## config.mk

```make
export PLATFORM = asap7
export DESIGN_NAME = vgm_wb_slave_regfile
export DESIGN_NICKNAME = d
export VERILOG_FILES = /design/src/rtl/vgm_wb_pkg.sv /design/src/rtl/vgm_wb_regfile_mem.sv /design/src/rtl/vgm_wb_slave_regfile.sv
export SDC_FILE = /design/constraint.sdc
export NUM_CORES = 1
export LEC_CHECK = 0
export ABC_AREA = 1
export BUFFER_PORTS_ARGS = -buffer_cell BUFx2_ASAP7_75t_R
export CORE_UTILIZATION = 60
export CORNER = TC
export CTS_CLUSTER_SIZE = 40
export DETAILED_ROUTE_END_ITERATION = 10
export PLACE_DENSITY = 0.79
export SKIP_CTS_REPAIR_TIMING = 1
export SYNTH_ARGS = -nofsm -noshare
export SYNTH_HDL_FRONTEND = slang
export SYNTH_SLANG_ARGS = --single-unit
export TNS_END_PERCENT = 50
```

## constraint.sdc

```tcl
# times in ps, capacitances in fF
create_clock -name CLK_I -period 1791 [get_ports CLK_I]
set_clock_uncertainty 20 [all_clocks]
set_input_delay 89.55 -clock CLK_I [delete_from_list [all_inputs] [get_ports CLK_I]]
set_output_delay 89.55 -clock CLK_I [all_outputs]
set_load 2 [all_outputs]
```

## src/rtl/vgm_wb_pkg.sv

```systemverilog
`default_nettype none
// ----------------------------------------------------------------------------
// Module : vgm_wb_pkg
// Brief  : Shared Wishbone widths and handshake FSM state type.
// Rev    : 1.0
// ----------------------------------------------------------------------------
package vgm_wb_pkg;

  localparam int WB_ADDR_W = 32;
  localparam int WB_DATA_W = 32;

  typedef enum logic [1:0] {
    ST_IDLE = 2'd0,
    ST_WAIT = 2'd1,
    ST_ACK  = 2'd2
  } wb_state_t;

endpackage
`default_nettype wire

```

## src/rtl/vgm_wb_regfile_mem.sv

```systemverilog
`default_nettype none
// ----------------------------------------------------------------------------
// Module : vgm_wb_regfile_mem
// Brief  : NUM_REGS x 32 register array, one write port, one async read port.
// Rev    : 1.0
// ----------------------------------------------------------------------------
module vgm_wb_regfile_mem
  import vgm_wb_pkg::*;
#(
  parameter int NUM_REGS = 16,
  parameter int IDX_W    = 4
) (
  input  logic                 clk,
  input  logic                 rst,
  input  logic                 i_we,
  input  logic [IDX_W-1:0]     i_waddr,
  input  logic [WB_DATA_W-1:0] i_wdata,
  input  logic [IDX_W-1:0]     i_raddr,
  output logic [WB_DATA_W-1:0] o_rdata
);

  logic [WB_DATA_W-1:0] r_mem [NUM_REGS];

  always_ff @(posedge clk or posedge rst) begin
    if (rst) begin
      for (int i = 0; i < NUM_REGS; i++) begin
        r_mem[i] <= '0;
      end
    end else if (i_we) begin
      r_mem[i_waddr] <= i_wdata;
    end
  end

  assign o_rdata = r_mem[i_raddr];

endmodule
`default_nettype wire

```

## src/rtl/vgm_wb_slave_regfile.sv

```systemverilog
`default_nettype none
// ----------------------------------------------------------------------------
// Module : vgm_wb_slave_regfile
// Brief  : Wishbone classic slave with programmable wait states over a regfile.
// Rev    : 1.0
// ----------------------------------------------------------------------------
module vgm_wb_slave_regfile
  import vgm_wb_pkg::*;
#(
  parameter int NUM_REGS    = 16,
  parameter int WAIT_CYCLES = 1
) (
  input  logic                 CLK_I,
  input  logic                 RST_I,
  input  logic                 CYC_I,
  input  logic                 STB_I,
  input  logic                 WE_I,
  input  logic [WB_ADDR_W-1:0] ADR_I,
  input  logic [WB_DATA_W-1:0] DAT_I,
  output logic                 ACK_O,
  output logic [WB_DATA_W-1:0] DAT_O
);

  localparam int         c_idx_w     = $clog2(NUM_REGS);
  localparam logic [3:0] c_wait_load = (WAIT_CYCLES == 0) ? 4'd0 : 4'(WAIT_CYCLES - 1);

  wb_state_t              r_state;
  wb_state_t              w_state_nxt;
  logic [3:0]             r_cnt;
  logic [3:0]             w_cnt_nxt;
  logic                   r_we;
  logic [c_idx_w-1:0]     r_idx;
  logic [WB_DATA_W-1:0]   r_dat;

  logic                   w_req;
  logic                   w_accept;
  logic [c_idx_w-1:0]     w_adr_idx;
  logic                   w_mem_we;
  logic [c_idx_w-1:0]     w_mem_idx;
  logic [WB_DATA_W-1:0]   w_mem_wdata;
  logic [WB_DATA_W-1:0]   w_rdata;
  logic                   w_unused_adr;

  assign w_req     = CYC_I & STB_I;
  assign w_adr_idx = ADR_I[c_idx_w+1:2];
  // Upper address bits alias onto the index field; byte lanes are ignored.
  assign w_unused_adr = ^{ADR_I[WB_ADDR_W-1:c_idx_w+2], ADR_I[1:0]};

  always_ff @(posedge CLK_I or posedge RST_I) begin
    if (RST_I) begin
      r_state <= ST_IDLE;
      r_cnt   <= '0;
      r_we    <= 1'b0;
      r_idx   <= '0;
      r_dat   <= '0;
    end else begin
      r_state <= w_state_nxt;
      r_cnt   <= w_cnt_nxt;
      if (w_accept) begin
        r_we  <= WE_I;
        r_idx <= w_adr_idx;
        r_dat <= DAT_I;
      end
    end
  end

  always_comb begin
    w_state_nxt = r_state;
    w_cnt_nxt   = r_cnt;
    w_accept    = 1'b0;
    case (r_state)
      ST_IDLE: begin
        if (w_req) begin
          w_accept = 1'b1;
          if (WAIT_CYCLES == 0) begin
            w_state_nxt = ST_ACK;
          end else begin
            w_state_nxt = ST_WAIT;
            w_cnt_nxt   = c_wait_load;
          end
        end
      end
      ST_WAIT: begin
        if (!w_req) begin
          w_state_nxt = ST_IDLE;
          w_cnt_nxt   = '0;
        end else if (r_cnt == 4'd0) begin
          w_state_nxt = ST_ACK;
        end else begin
          w_cnt_nxt = r_cnt - 4'd1;
        end
      end
      ST_ACK:  w_state_nxt = ST_IDLE;
      default: w_state_nxt = ST_IDLE;
    endcase
  end

  // Commit on the edge entering ACK; with zero wait states that is the capture edge.
  assign w_mem_we    = (w_state_nxt == ST_ACK) && (w_accept ? WE_I : r_we);
  assign w_mem_idx   = w_accept ? w_adr_idx : r_idx;
  assign w_mem_wdata = w_accept ? DAT_I : r_dat;

  vgm_wb_regfile_mem #(
    .NUM_REGS (NUM_REGS),
    .IDX_W    (c_idx_w)
  ) u_mem (
    .clk     (CLK_I),
    .rst     (RST_I),
    .i_we    (w_mem_we),
    .i_waddr (w_mem_idx),
    .i_wdata (w_mem_wdata),
    .i_raddr (r_idx),
    .o_rdata (w_rdata)
  );

  assign ACK_O = (r_state == ST_ACK);
  assign DAT_O = (r_state == ST_ACK) ? w_rdata : '0;

endmodule
`default_nettype wire

```

Word level (Yosys, flattened, before mapping)
Index checks and enable logic that the tools add are counted.
W data, S select, Z words.
Operators by class
  $add $sub $neg: 1
  magnitude comparators: 3
  eq/ne operators: 5
  mux-type cells: 20
  bitwise logic cells: 3
  reduce and logical (&&, ||, !) cells: 6
Operators with widths (number)
  $bwmux W512: 1
  $mux W32: 5
  $bmux W32 S4: 1
  $demux W32 S4: 1
  $mux W4: 4
  $ge A5 B5 Y1 const B: 2
  $not A4 Y5: 2
  $pmux W4 S2: 1
  $mux W2: 3
  $lt A5 B1 Y1 const B: 1
  $eq A2 B2 Y1 const B: 2
  $logic_not A4 Y1: 1
  $pmux W2 S2: 1
  $sub A4 B1 Y4 const B: 1
  $mux W1: 3
  $ne A3 B3 Y1 const B: 1
  $reduce_and A3 Y1: 1
  $eq A2 B1 Y1 const B: 1
  $logic_and A1 B1 Y1: 2
  $logic_not A2 Y1: 1
  $ne A2 B2 Y1 const B: 1
  $reduce_bool A2 Y1: 1
  $and A1 B1 Y1: 1
Word-level totals
  bits in registers: 555
  output and inout port bits: 33

Longest topological paths before layout
Gate-level depths: netlist of the first run.
  depth in word-level cells: 10
  depth in mapped cells: 10
  mapped depth without buffers: 8

Cells and area by module
From an unflattened synthesis of the first run, not the netlist that was laid out.
Unflattened totals
  cell total of the unflattened synthesis: 2981
  area, all modules: 443.903 sq um
Modules (own cells, without submodules)
  vgm_wb_regfile_mem: times used 1, cells each 2766, area each 411.506 sq um, sequential area each 194.089 sq um
  vgm_wb_slave_regfile: times used 1, cells each 215, area each 32.397 sq um, sequential area each 16.300 sq um

Least setup slack after synthesis of the first run
OpenSTA, ideal clock, no wires.
  path type: register to output
  start point: register r_idx[0]
  end point: output DAT_O[2]
  arrival time: 275.6 ps
  required time: 1681.4 ps
  path slack: 1405.9 ps
  cell stages (with the launch flop): 10
  path buffers: 3
  path through: DFFASRHQNx1 > BUFx2 > INVx1 > BUFx2 > BUFx2 > NAND2x1 > AO21x1 > AOI21x1 > OAI21x1 > AOI21x1
On the way
  word-level cells in the longest chain between the ends: 5
Ends and longest elaborated chain
  start: declaration: line vgm_wb_slave_regfile.sv:32  | logic [c_idx_w-1:0] r_idx;
  start signal: assignment: line vgm_wb_slave_regfile.sv:61  | r_idx <= w_adr_idx;
  $not A4 Y5 (implied by the code): line vgm_wb_regfile_mem.sv:34  | assign o_rdata = r_mem[i_raddr];
  $bmux W32 S4: line vgm_wb_regfile_mem.sv:34
  $mux W32 (implied by the code) (2 in series): line vgm_wb_regfile_mem.sv:34
  $mux W32: line vgm_wb_slave_regfile.sv:117  | assign DAT_O = (r_state == ST_ACK) ? w_rdata : '0;
  end: declaration: line vgm_wb_slave_regfile.sv:21  | output logic [WB_DATA_W-1:0] DAT_O
Every way passes these cells. The select of a mux whose other input is x is not followed.

Worst setup path after layout of the first run
  start point: register r_idx[0]
  end point: output DAT_O[22]
Same word-level chain as after synthesis.

==> results.md, run 1 <==
* #FFs+latches synth at 555
* Row count at 111
* Gp weighted congestion at 0.5384
* CP max FO at between 60 and 70
* Max layer used: M5
* Peak VDD IR at 0.0009682 V
* Core Area at 906.3 µm²
* Crit path buffers/inverters at 4
* Grt ovf at 0
* Initial Util at 0.6073
* Critical path endpoint category: output port
* Fin worst setup slack at about 930 ps
* Levels on crit path at 9
* Sequential area share after synthesis at 0.3823
* Synth Warn # at 1
* First-pass GRT wire length at between 15 and 20 mm
* DRC viols at 0
* FF-to-FF path depth at 9
* Synth cell types at 26
* H-tree depth at 1
* Crit path cell chain: BUFx3 -> INVx4 -> BUFx3 -> OA21x2 -> AOI21x1 -> AOI21x1 -> OAI21x1 -> AOI21x1 -> BUFx2
* Failing checks: slew limit
* Die width at 32.29 µm
* Area Growth Syn to Fin at 3.725%
* Slowest CP cell: DFFASRHQNx1
* Worst Hold Class: input pin to async pin
* # Max-Cap Violations at 0
* Nets at about 4400
* CTS tree: done
* Die area at roughly 1000 µm²
* Vias at around 36000
* DP Wirelength at about 6.0 mm
* Crit path max-delay family: buffers and inverters
* Period utilisation layout at 0.4782
* Wl on M2 at 3.621 mm
* Peak per-stage delay on the critical path at between 100 and 150 ps
* Required time worst endpoint at 1681 ps
* WL final at 11.52 mm
* DR iter-0 viols at 661
* Slew Viols, Final at 21
* 1st-pass router iterations at 6
* CP startpoint kind: flop
* Setup TNS at 0 ps
* Clk sinks at around 560
* Clock transition at path regs at 17 ps
* Area leader, netlist: DFFASRHQNx1
* Worst EP arrival at roughly 750 ps
* Final ANT Viol Nets at 0
* Die height at approximately 32 µm
* Ports at 102
* M3 routed WL at 6.255 mm
* Top_reg_cell synth: DFFASRHQNx1
* Ant. Diodes at 0
* Routed len/inst at 2.499 µm
* Final Hold Viols at 0
* Final std cells w/o fill at 4607
* Worst-Margin Slew at 334.1 ps
* Root Buffer: BUFx8
* Placed Cells at around 4600
* Relative slew slack at -0.04414
* Total chip power at 861.6 µW
* Cell area after layout at 570.9 µm²
* GRT Util Overall at 0.1333
* Worst skew pair latency at roughly 110 ps
* M4 WL at 1.468 mm
* Num CTS Buffers at 31
* RSZ-0062 raised after global routing: false
* Port bufs at 73
* Largest net degree at the start of global routing at 124
* Vias per std cell at 7.840
* DP Area at about 560 µm²
* Ranking of synthesized cells by area: DFFASRHQNx1, NAND3x1, OAI21x1
* Final core area utilization at 0.6299
* Synthesized instance count at 3991
* Max Buffers Root-to-Sink at 3
* Peak Freq at between 1000 and 1500 MHz
* Vias in the first global route at 32790
* Power Density at ~1500 nW/µm²
* Hold slack at between 4 and 5 ps
* Yosys top cell area share at 0.3823
* Leakage Power at 372.4 nW
* Synth Area per Inst at 0.1379 µm²
* Fin crit period at 856.5 ps
* Post-synth ARST share at 1.000
* Setup Viol. Count Final at 0
* Pre-CTS setup slack at around 970 ps
* Outcome: complete, but fails checks
* Crit-path most repeated cell: AOI21x1
* Crit Path Class: flop to output port
* Synthesized cell area at 550.4 µm²
* Layout cell share with drive strength beyond 1 at 0.08224
[area by class of cell]
class	instances	area (µm²)
sequential	555	210.4
multi-input combinational	2500	280.0
timing repair buffer	135	12.44
inverter	532	23.59
tie	555	24.28
fill	4720	335.4
clock inverter	4	0.3353
clock buffer	48	11.72
tap	278	8.106
[layer usage]
metal  vias up  track usage
M1       12870            -
M3        2602       0.3031
M2       20490       0.3120
M5           0      0.01355
M7           -            0
M4         164      0.01604
M6           0            0
[flip-flops by register name, summed over array words and instances, names as in the netlist]
| name | cells |
|---|---|
| r_we | 1 |
| r_cnt | 4 |
| u_mem.r_mem | 512 |
| r_state | 2 |
| r_idx | 4 |
| r_dat | 32 |
[cell usage after synthesis (4+ instances only)]
cell type,number
NAND2x1,647
OAI21x1,590
DFFASRHQNx1,555
INVx1,530
NAND3x1,513
AO21x1,336
BUFx3,178
BUFx2,152
OA21x2,146
AOI21x1,133
NOR2x1,117
BUFx4f,29
BUFx6f,23
BUFx5,9
BUFx12f,6
BUFx4,6
NAND2x2,5
AND2x2,4
[power by group]
group / internal [mW] / switching, mW / leakage [nW]
combinational: 0.0865 / 0.253 / 275
clock: 0.136 / 0.129 / 18.3
sequential: 0.245 / 0.0115 / 79.4
[placed cells by master (no fill, tap or decap), types with 2 or more instances in the layout]
cell type and n:
AOI21x1 133, INVx4 5, OA21x2 146, AND2x2 4, NAND2x1 647, NAND2x2 5
DFFASRHQNx1 555, TIEHIx1 555, BUFx2 85, BUFx10 10, NOR2x1 117, NAND3x1 513
INVx3 3, INVx2 3, INVx1 523, OAI21x1 590, AO21x1 336, XOR2x2 2
BUFx6f 14, NOR2x2 2, BUFx8 10, OR5x1 2, BUFx16f 28, BUFx3 36
[path summary, 6_finish.rpt]
path / from / to / slack, ps
max: r_idx[0] / DAT_O[22] / 935
min: RST_I / u_mem.r_mem[99] / 5
min reg2reg: r_cnt[3] / r_cnt[3] / 37
max reg2reg: r_state[0] / u_mem.r_mem[144] / 1006
max in group asynchronous: RST_I / u_mem.r_mem[146] / 1325
min in group CLK_I: ADR_I[5] / r_idx[3] / 12
[worst reg2reg max path, stage by stage, from the launching register on]
cell and delay [ps]:
DFFASRHQNx1 85, NAND2x2 43, NOR2x2 79, NAND2x1 64
NAND2x2 26, NAND2x2 88, INVx4 127, BUFx3 141
NAND3x1 83, NAND2x1 16
[cell families (layout without fill, tap and decap cells)]
family | count (synthesis) | in the layout | share of synthesized area
simple gates | 1292 | 1292 | 0.2743
compound gates | 1206 | 1206 | 0.2339
buf+inv | 935 | 719 | 0.1089
flops | 555 | 555 | 0.3823
xor+xnor | 2 | 2 | 0.0005828
other cells | 1 | 555 | 0.00007947
(Power assumes the default switching activity.)
==> run 2: changes to the inputs <==
- CORE_UTILIZATION: 60 -> 57
- clock period: 1791 -> 686 ps (I/O delays scaled with it)
==> run 2 against run 1 <==
Against the previous run: the flow still finishes with violations (slew limit); non-clock buffer count rose by 89; worst hold slack improved by 1.7 ps; via count up 1.8%; total power grew to 2.7 times the previous value; core utilization shrank 2.0 points; sequential cell count stayed put; final cell count increased by 2.2%; first-iteration DRC count up 2.3%.
==> results.md, run 2 (synthesis gave the netlist of run 1 again) <==
* Outcome: complete, but fails checks
* Failing checks: slew limit
* Fin crit period at roughly 630 ps
* Port bufs at 73 (unchanged)
* Grt ovf at 0 (unchanged)
* Critical path endpoint category: output port
* Routed len/inst at 2.482 µm (-0.70%)
* Final ANT Viol Nets at 0 (unchanged)
* Vias in the first global route at 33030 (+0.72%)
* Gp weighted congestion at 0.5512 (+2.4%)
* CP max FO at 77 (+13%)
* Ant. Diodes at 0 (unchanged)
* Nets at 4468 (+2.0%)
* Ports at 102 (unchanged)
* First-pass GRT wire length at 17.97 mm (about the same)
* Crit path cell chain: BUFx10 -> BUFx24 -> AO21x1 -> OA21x2 -> AOI21x1 -> OAI21x1 -> AOI21x1 -> BUFx2
* M3 routed WL at 6.313 mm (+0.93%)
* Die width at 33.07 µm (+2.4%)
* Placed Cells at 4585 (+0.75%)
* Peak per-stage delay on the critical path at 116 ps (-30 ps)
* Biggest regs: u_mem.r_mem (512), r_dat (32)
* Slew Viols, Final at 33 (+57%)
* Relative slew slack at -0.1213 (-0.07717)
* WL final at 11.69 mm (+1.5%)
* Vias at 36770 (+1.8%)
* Largest Register: u_mem.r_mem
* Net Sw Frac at 0.4564 (about the same)
* M4 WL at 1.511 mm (+2.9%)
* Power Density at 3953 nW/µm² (+160%)
* H-tree depth at 1 (unchanged)
* Final Hold Viols at 0 (unchanged)
* Fin worst setup slack at 51.68 ps (-882.8 ps)
* Largest net degree at the start of global routing at 148 (+19%)
* CTS tree: done
* Max layer used: M5
* Clk sinks at 555 (unchanged)
* Worst-Margin Slew at 358.8 ps (+24.70 ps)
* Area Growth Syn to Fin at 5.788%
* CP startpoint kind: flop
* Vias per std cell at 7.808 (-0.40%)
* GRT Util Overall at 0.1251 (-0.008155)
* Peak Freq at about 1600 MHz
* Worst EP arrival at 580 ps (-167 ps)
* # Max-Cap Violations at 0 (unchanged)
* Row count at 114 (+2.7%)
* DP Area at 563.2 µm² (+0.84%)
* Max reg flops at 512 (unchanged)
* Leading cell type in the layout, fill and taps excluded: NAND2x1
* Clock transition at path regs at 19 ps (+2 ps)
* Period utilisation layout at 0.9247
* Sw Pwr at 1.051 mW (+170%)
* Crit-path most repeated cell: AOI21x1
* Crit path buffers/inverters at 3 (-1)
* Max Buffers Root-to-Sink at 3 (unchanged)
* Slowest CP cell: DFFASRHQNx1
* Clk pwr share at 0.312 (+0.005)
* Required time worst endpoint at 632 ps (-1050 ps)
* Worst skew pair latency at 107 ps (about the same)
* Setup Viol. Count Final at 0 (unchanged)
* Layout cell share with drive strength beyond 1 at 0.1017 (+0.01950)
* Initial Util at 0.5769 (-0.03040)
* Core Area at 954.1 µm² (+5.3%)
* Flop pwr share at 0.289 (-0.009)
* DP Wirelength at 6.268 mm (+5.2%)
* Internal power at 1.251 mW (+170%)
* Combinational share of power at 0.399 (+0.004)
* Crit Path Class: flop to output port
* 1st-pass router iterations at 7 (+1)
* Final std cells w/o fill at 4709 (+2.2%)
* Root Buffer: BUFx8
* RSZ-0062 raised after global routing: false
* Crit path max-delay family: buffers and inverters
* DR iter-0 viols at 676 (+2.3%)
* DRC viols at 0 (unchanged)
* Pre-CTS setup slack at 148.3 ps (-825.0 ps)
* Cell area after layout at 582.2 µm² (+2.0%)
* Commonest non-fill, non-tap cells in the layout: NAND2x1, OAI21x1, DFFASRHQNx1, TIEHIx1, INVx1
* Worst Hold Class: input pin to flop
* Peak VDD IR at 0.002998 V (+210%)
* Leakage Power at 390.9 nW (+5.0%)
* Die area at 1094 µm² (+4.9%)
* Num CTS Buffers at 31 (unchanged)
* Setup TNS at 0 ps (unchanged)
* Wl on M2 at 3.703 mm (+2.3%)
* Die height at 33.07 µm (+2.4%)
run 2: cell types whose count changed in the layout (fill, tap and decap cells not counted), sizes merged:
cell	before	now
BUF	183	266
INV	536	546
CKINVDC	0	1
run 2: layout make-up:
class                           instances  area, µm²
Clock inverter                         15      1.516
Timing Repair Buffer                  224      22.50
Inverter                              532      23.69
Multi-Input combinational cell       2500      280.0
Tie cell                              555      24.28
Clock buffer                           42      11.50
Fill cell                            4926      371.8
Tap cell                              286      8.340
Sequential cell                       555      210.4
run 2: tightest hold or removal path, delay by kind of cell:
kind,cells,cell delay (ps)
AO/OA/AOI/OAI,1,15
buffers and inverters,6,99
run 2: per-layer routing:
metal  GRT usage  vias to the layer above
M1             -                    13050
M2        0.2932                    20910
M3        0.2839                     2652
M4       0.01511                      156
M5       0.01239                        0
M6             0                        0
M7             0                        -
run 2: path summary, 6_finish.rpt:
kind	depth (start not counted)	endpoint	startpoint	slack [ps]
worst max-delay path	8	DAT_O[13]	r_idx[0]	52
worst min-delay path	7	r_idx[3]	ADR_I[5]	7
worst max register to register	10	u_mem.r_mem[78]	r_state[1]	140
worst min register to register	1	r_cnt[3]	r_cnt[3]	38
max in group asynchronous	7	u_mem.r_mem[374]	RST_I	413
min in group asynchronous	6	u_mem.r_mem[200]	RST_I	11
run 2: power by group through the flow:
stage	Combinational, mW	Clock (mW)	Sequential, mW
floorplan	0.849	0	0.678
global placement	0.892	0	0.681
detailed placement	0.897	0	0.682
CTS	0.898	0.719	0.667
global route	0.954	0.745	0.668
finish	0.918	0.718	0.666
run 2: metrics by stage:
stage                 util  power, mW  hold WS [ps]
global placement    0.5904      1.573         37.82
finish              0.6103      2.302         6.619
CTS                 0.6040      2.284        -84.04
detailed placement  0.5904      1.579         38.55
global route        0.6103      2.367         2.040
floorplan                -      1.527         26.30
==> run 3: changes to the inputs <==
- CORE_MARGIN: unset -> 1.2
==> run 3 against run 2 <==
Against the previous run: the flow finishes with violations (hold timing); register-to-register slack got worse by 20 ps; clock-buffer cell count is 3 lower; maximum frequency up 2.9%; sequential share of layout area grew 0.063 points; final cell count up 0.15%; critical path depth is the same; clock power barely moved; core utilization down 0.11 points; sequential power barely moved; global-route usage fell by 0.16 points; combinational power is 0.8% lower; setup slack improved by 18 ps; largest power group unchanged.
==> results.md, run 3 (synthesis gave the netlist of run 1 again) <==
* Worst Hold Class: input pin to async pin
* Vias per std cell at 7.784 (-0.31%)
* Gp weighted congestion at 0.5514 (about the same)
* Ports at 102 (unchanged)
* DR iter-0 viols at 559 (-17%)
* Cell area after layout at 581.2 µm² (-0.17%)
* Worst-Margin Slew at 279.5 ps (-79.28 ps)
* Relative slew slack at 0.1264 (+0.2477)
* Fin crit period at 616.6 ps (-17.73 ps)
* Vias in the first global route at 32860 (-0.50%)
* CTS tree: done
* Area Growth Syn to Fin at 5.606%
* DRC viols at 0 (unchanged)
* Grt ovf at 0 (unchanged)
* Port bufs at 73 (unchanged)
* Peak VDD IR at 0.003004 V (+0.19%)
* Critical path endpoint category: output port
* CP max FO at 164 (+110%)
* # fillers at 4892 (-0.69%)
* Hold slack at -1.622 ps (-8.240 ps)
* Routed len/inst at 2.485 µm (+0.14%)
* Vias at 36710 (-0.16%)
* Failing checks: hold timing
* Fin worst setup slack at 69.41 ps (+17.73 ps)
* Root Buffer: BUFx8
* Power Density at 3947 nW/µm² (-0.15%)
* Total chip power at 2.294 mW (-0.32%)
* H-tree depth at 1 (unchanged)
* Pre-CTS setup slack at 158.0 ps (+9.628 ps)
* Multi-input combinational cell area at 280.0 µm² (unchanged)
* WL final at 11.72 mm (+0.29%)
* Max reg flops at 512 (unchanged)
* Layout cell share with drive strength beyond 1 at 0.1032 (+0.001419)
* Final std cells w/o fill at 4716 (+0.15%)
* Worst skew pair latency at 109 ps (+2 ps)
* DP Area at 564.0 µm² (+0.13%)
* Largest Register: u_mem.r_mem
* 1st-pass router iterations at 4 (-3)
* Clk sinks at 555 (unchanged)
* Setup Viol. Count Final at 0 (unchanged)
* Slew Viols, Final at 0 (-100%)
* Peak Freq at 1622 MHz (+2.9%)
* Die height at 33.47 µm (+1.2%)
* Placed Cells at 4599 (+0.31%)
* First-pass GRT wire length at 17.98 mm (about the same)
* Initial Util at 0.5769 (unchanged)
* Leading cell type in the layout, fill and taps excluded: NAND2x1
* FF/Latch Area at 210.4 µm² (unchanged)
* Final ANT Viol Nets at 0 (unchanged)
* Biggest regs: u_mem.r_mem (512), r_dat (32)
* Commonest non-fill, non-tap cells in the layout: NAND2x1, OAI21x1, DFFASRHQNx1, TIEHIx1, INVx1
* Clock transition at path regs at 21 ps (+2 ps)
* # Max-Cap Violations at 0 (unchanged)
* Outcome: complete, but fails checks
* Period utilisation layout at 0.8988 (-0.02584)
* Max Buffers Root-to-Sink at 3 (unchanged)
* Setup TNS at 0 ps (unchanged)
* Core Area at 954.1 µm² (unchanged)
* Largest net degree at the start of global routing at 165 (+11%)
* Nets at 4475 (+0.16%)
* Die width at 33.47 µm (+1.2%)
* Crit Path Class: flop to output port
* Leakage Power at 389.0 nW (-0.49%)
* Worst EP arrival at 562 ps (-18 ps)
* GRT Util Overall at 0.1235 (-0.001643)
* DP Wirelength at 6.506 mm (+3.8%)
* CP startpoint kind: flop
* Row count at 114 (unchanged)
* Ant. Diodes at 0 (unchanged)
* Final Hold Viols at 3 (+3)
* Num CTS Buffers at 31 (unchanged)
* RSZ-0062 raised after global routing: false
* Required time worst endpoint at 632 ps (about the same)
* Die area at 1120 µm² (+2.4%)
[run 3: per-layer routing]
metal | vias to the layer above | wire length [µm] | GRT usage | share of wire
M7 | - | 0 | 0 | 0
M6 | 0 | 0 | 0 | 0
M5 | 0 | 158 | 0.01157 | 0.013
M4 | 161 | 1529 | 0.01487 | 0.13
M3 | 2683 | 6258 | 0.2771 | 0.53
M2 | 20810 | 3775 | 0.2936 | 0.32
M1 | 13060 | - | - | -
[run 3: critical path, cell delays in order (launching register included)]
cell and delay, ps:
DFFASRHQNx1 85, BUFx3 58, BUFx10 70, NOR2x1 41
OA21x2 35, AOI21x1 15, OAI21x1 19, AOI21x1 22
BUFx2 28
[run 3: path summary, 6_finish.rpt]
path                            startpoint  cells after the start          endpoint  slack (ps)
worst max-delay path              r_idx[0]                      8         DAT_O[15]          69
worst min-delay path                 RST_I                      6    u_mem.r_mem[5]          -2
worst max register to register  r_state[0]                     10  u_mem.r_mem[493]         120
worst min register to register    r_cnt[3]                      1          r_cnt[3]          37
max in group asynchronous            RST_I                      6   u_mem.r_mem[55]         532
min in group CLK_I                    WE_I                      8              r_we           4
[run 3: per-stage QoR]
stage | util | hold WS, ps
2_1_floorplan | - | 26.30
5_1_grt | 0.6092 | -0.2385
4_1_cts | 0.6045 | -71.76
3_3_place_gp | 0.5912 | 37.70
3_5_place_dp | 0.5912 | 39.13
6_report | 0.6092 | -1.622
[run 3: cell type report]
| class | count | share of cell area |
|---|---|---|
| clock buffers | 39 | 0.01916 |
| multi-input cells | 2500 | 0.4818 |
| clock inverters | 18 | 0.002784 |
| well taps | 286 | 0.01435 |
| flip-flops and latches | 555 | 0.3620 |
| inverters | 532 | 0.04076 |
| tie cells | 555 | 0.04177 |
| repair buffers | 231 | 0.03743 |
[run 3: report_power, final]
part / internal, mW / switching [mW] / total, mW
clock: 0.357 / 0.360 / 0.717
sequential: 0.639 / 0.0269 / 0.666
combinational: 0.241 / 0.669 / 0.911
total: 1.24 / 1.06 / 2.29
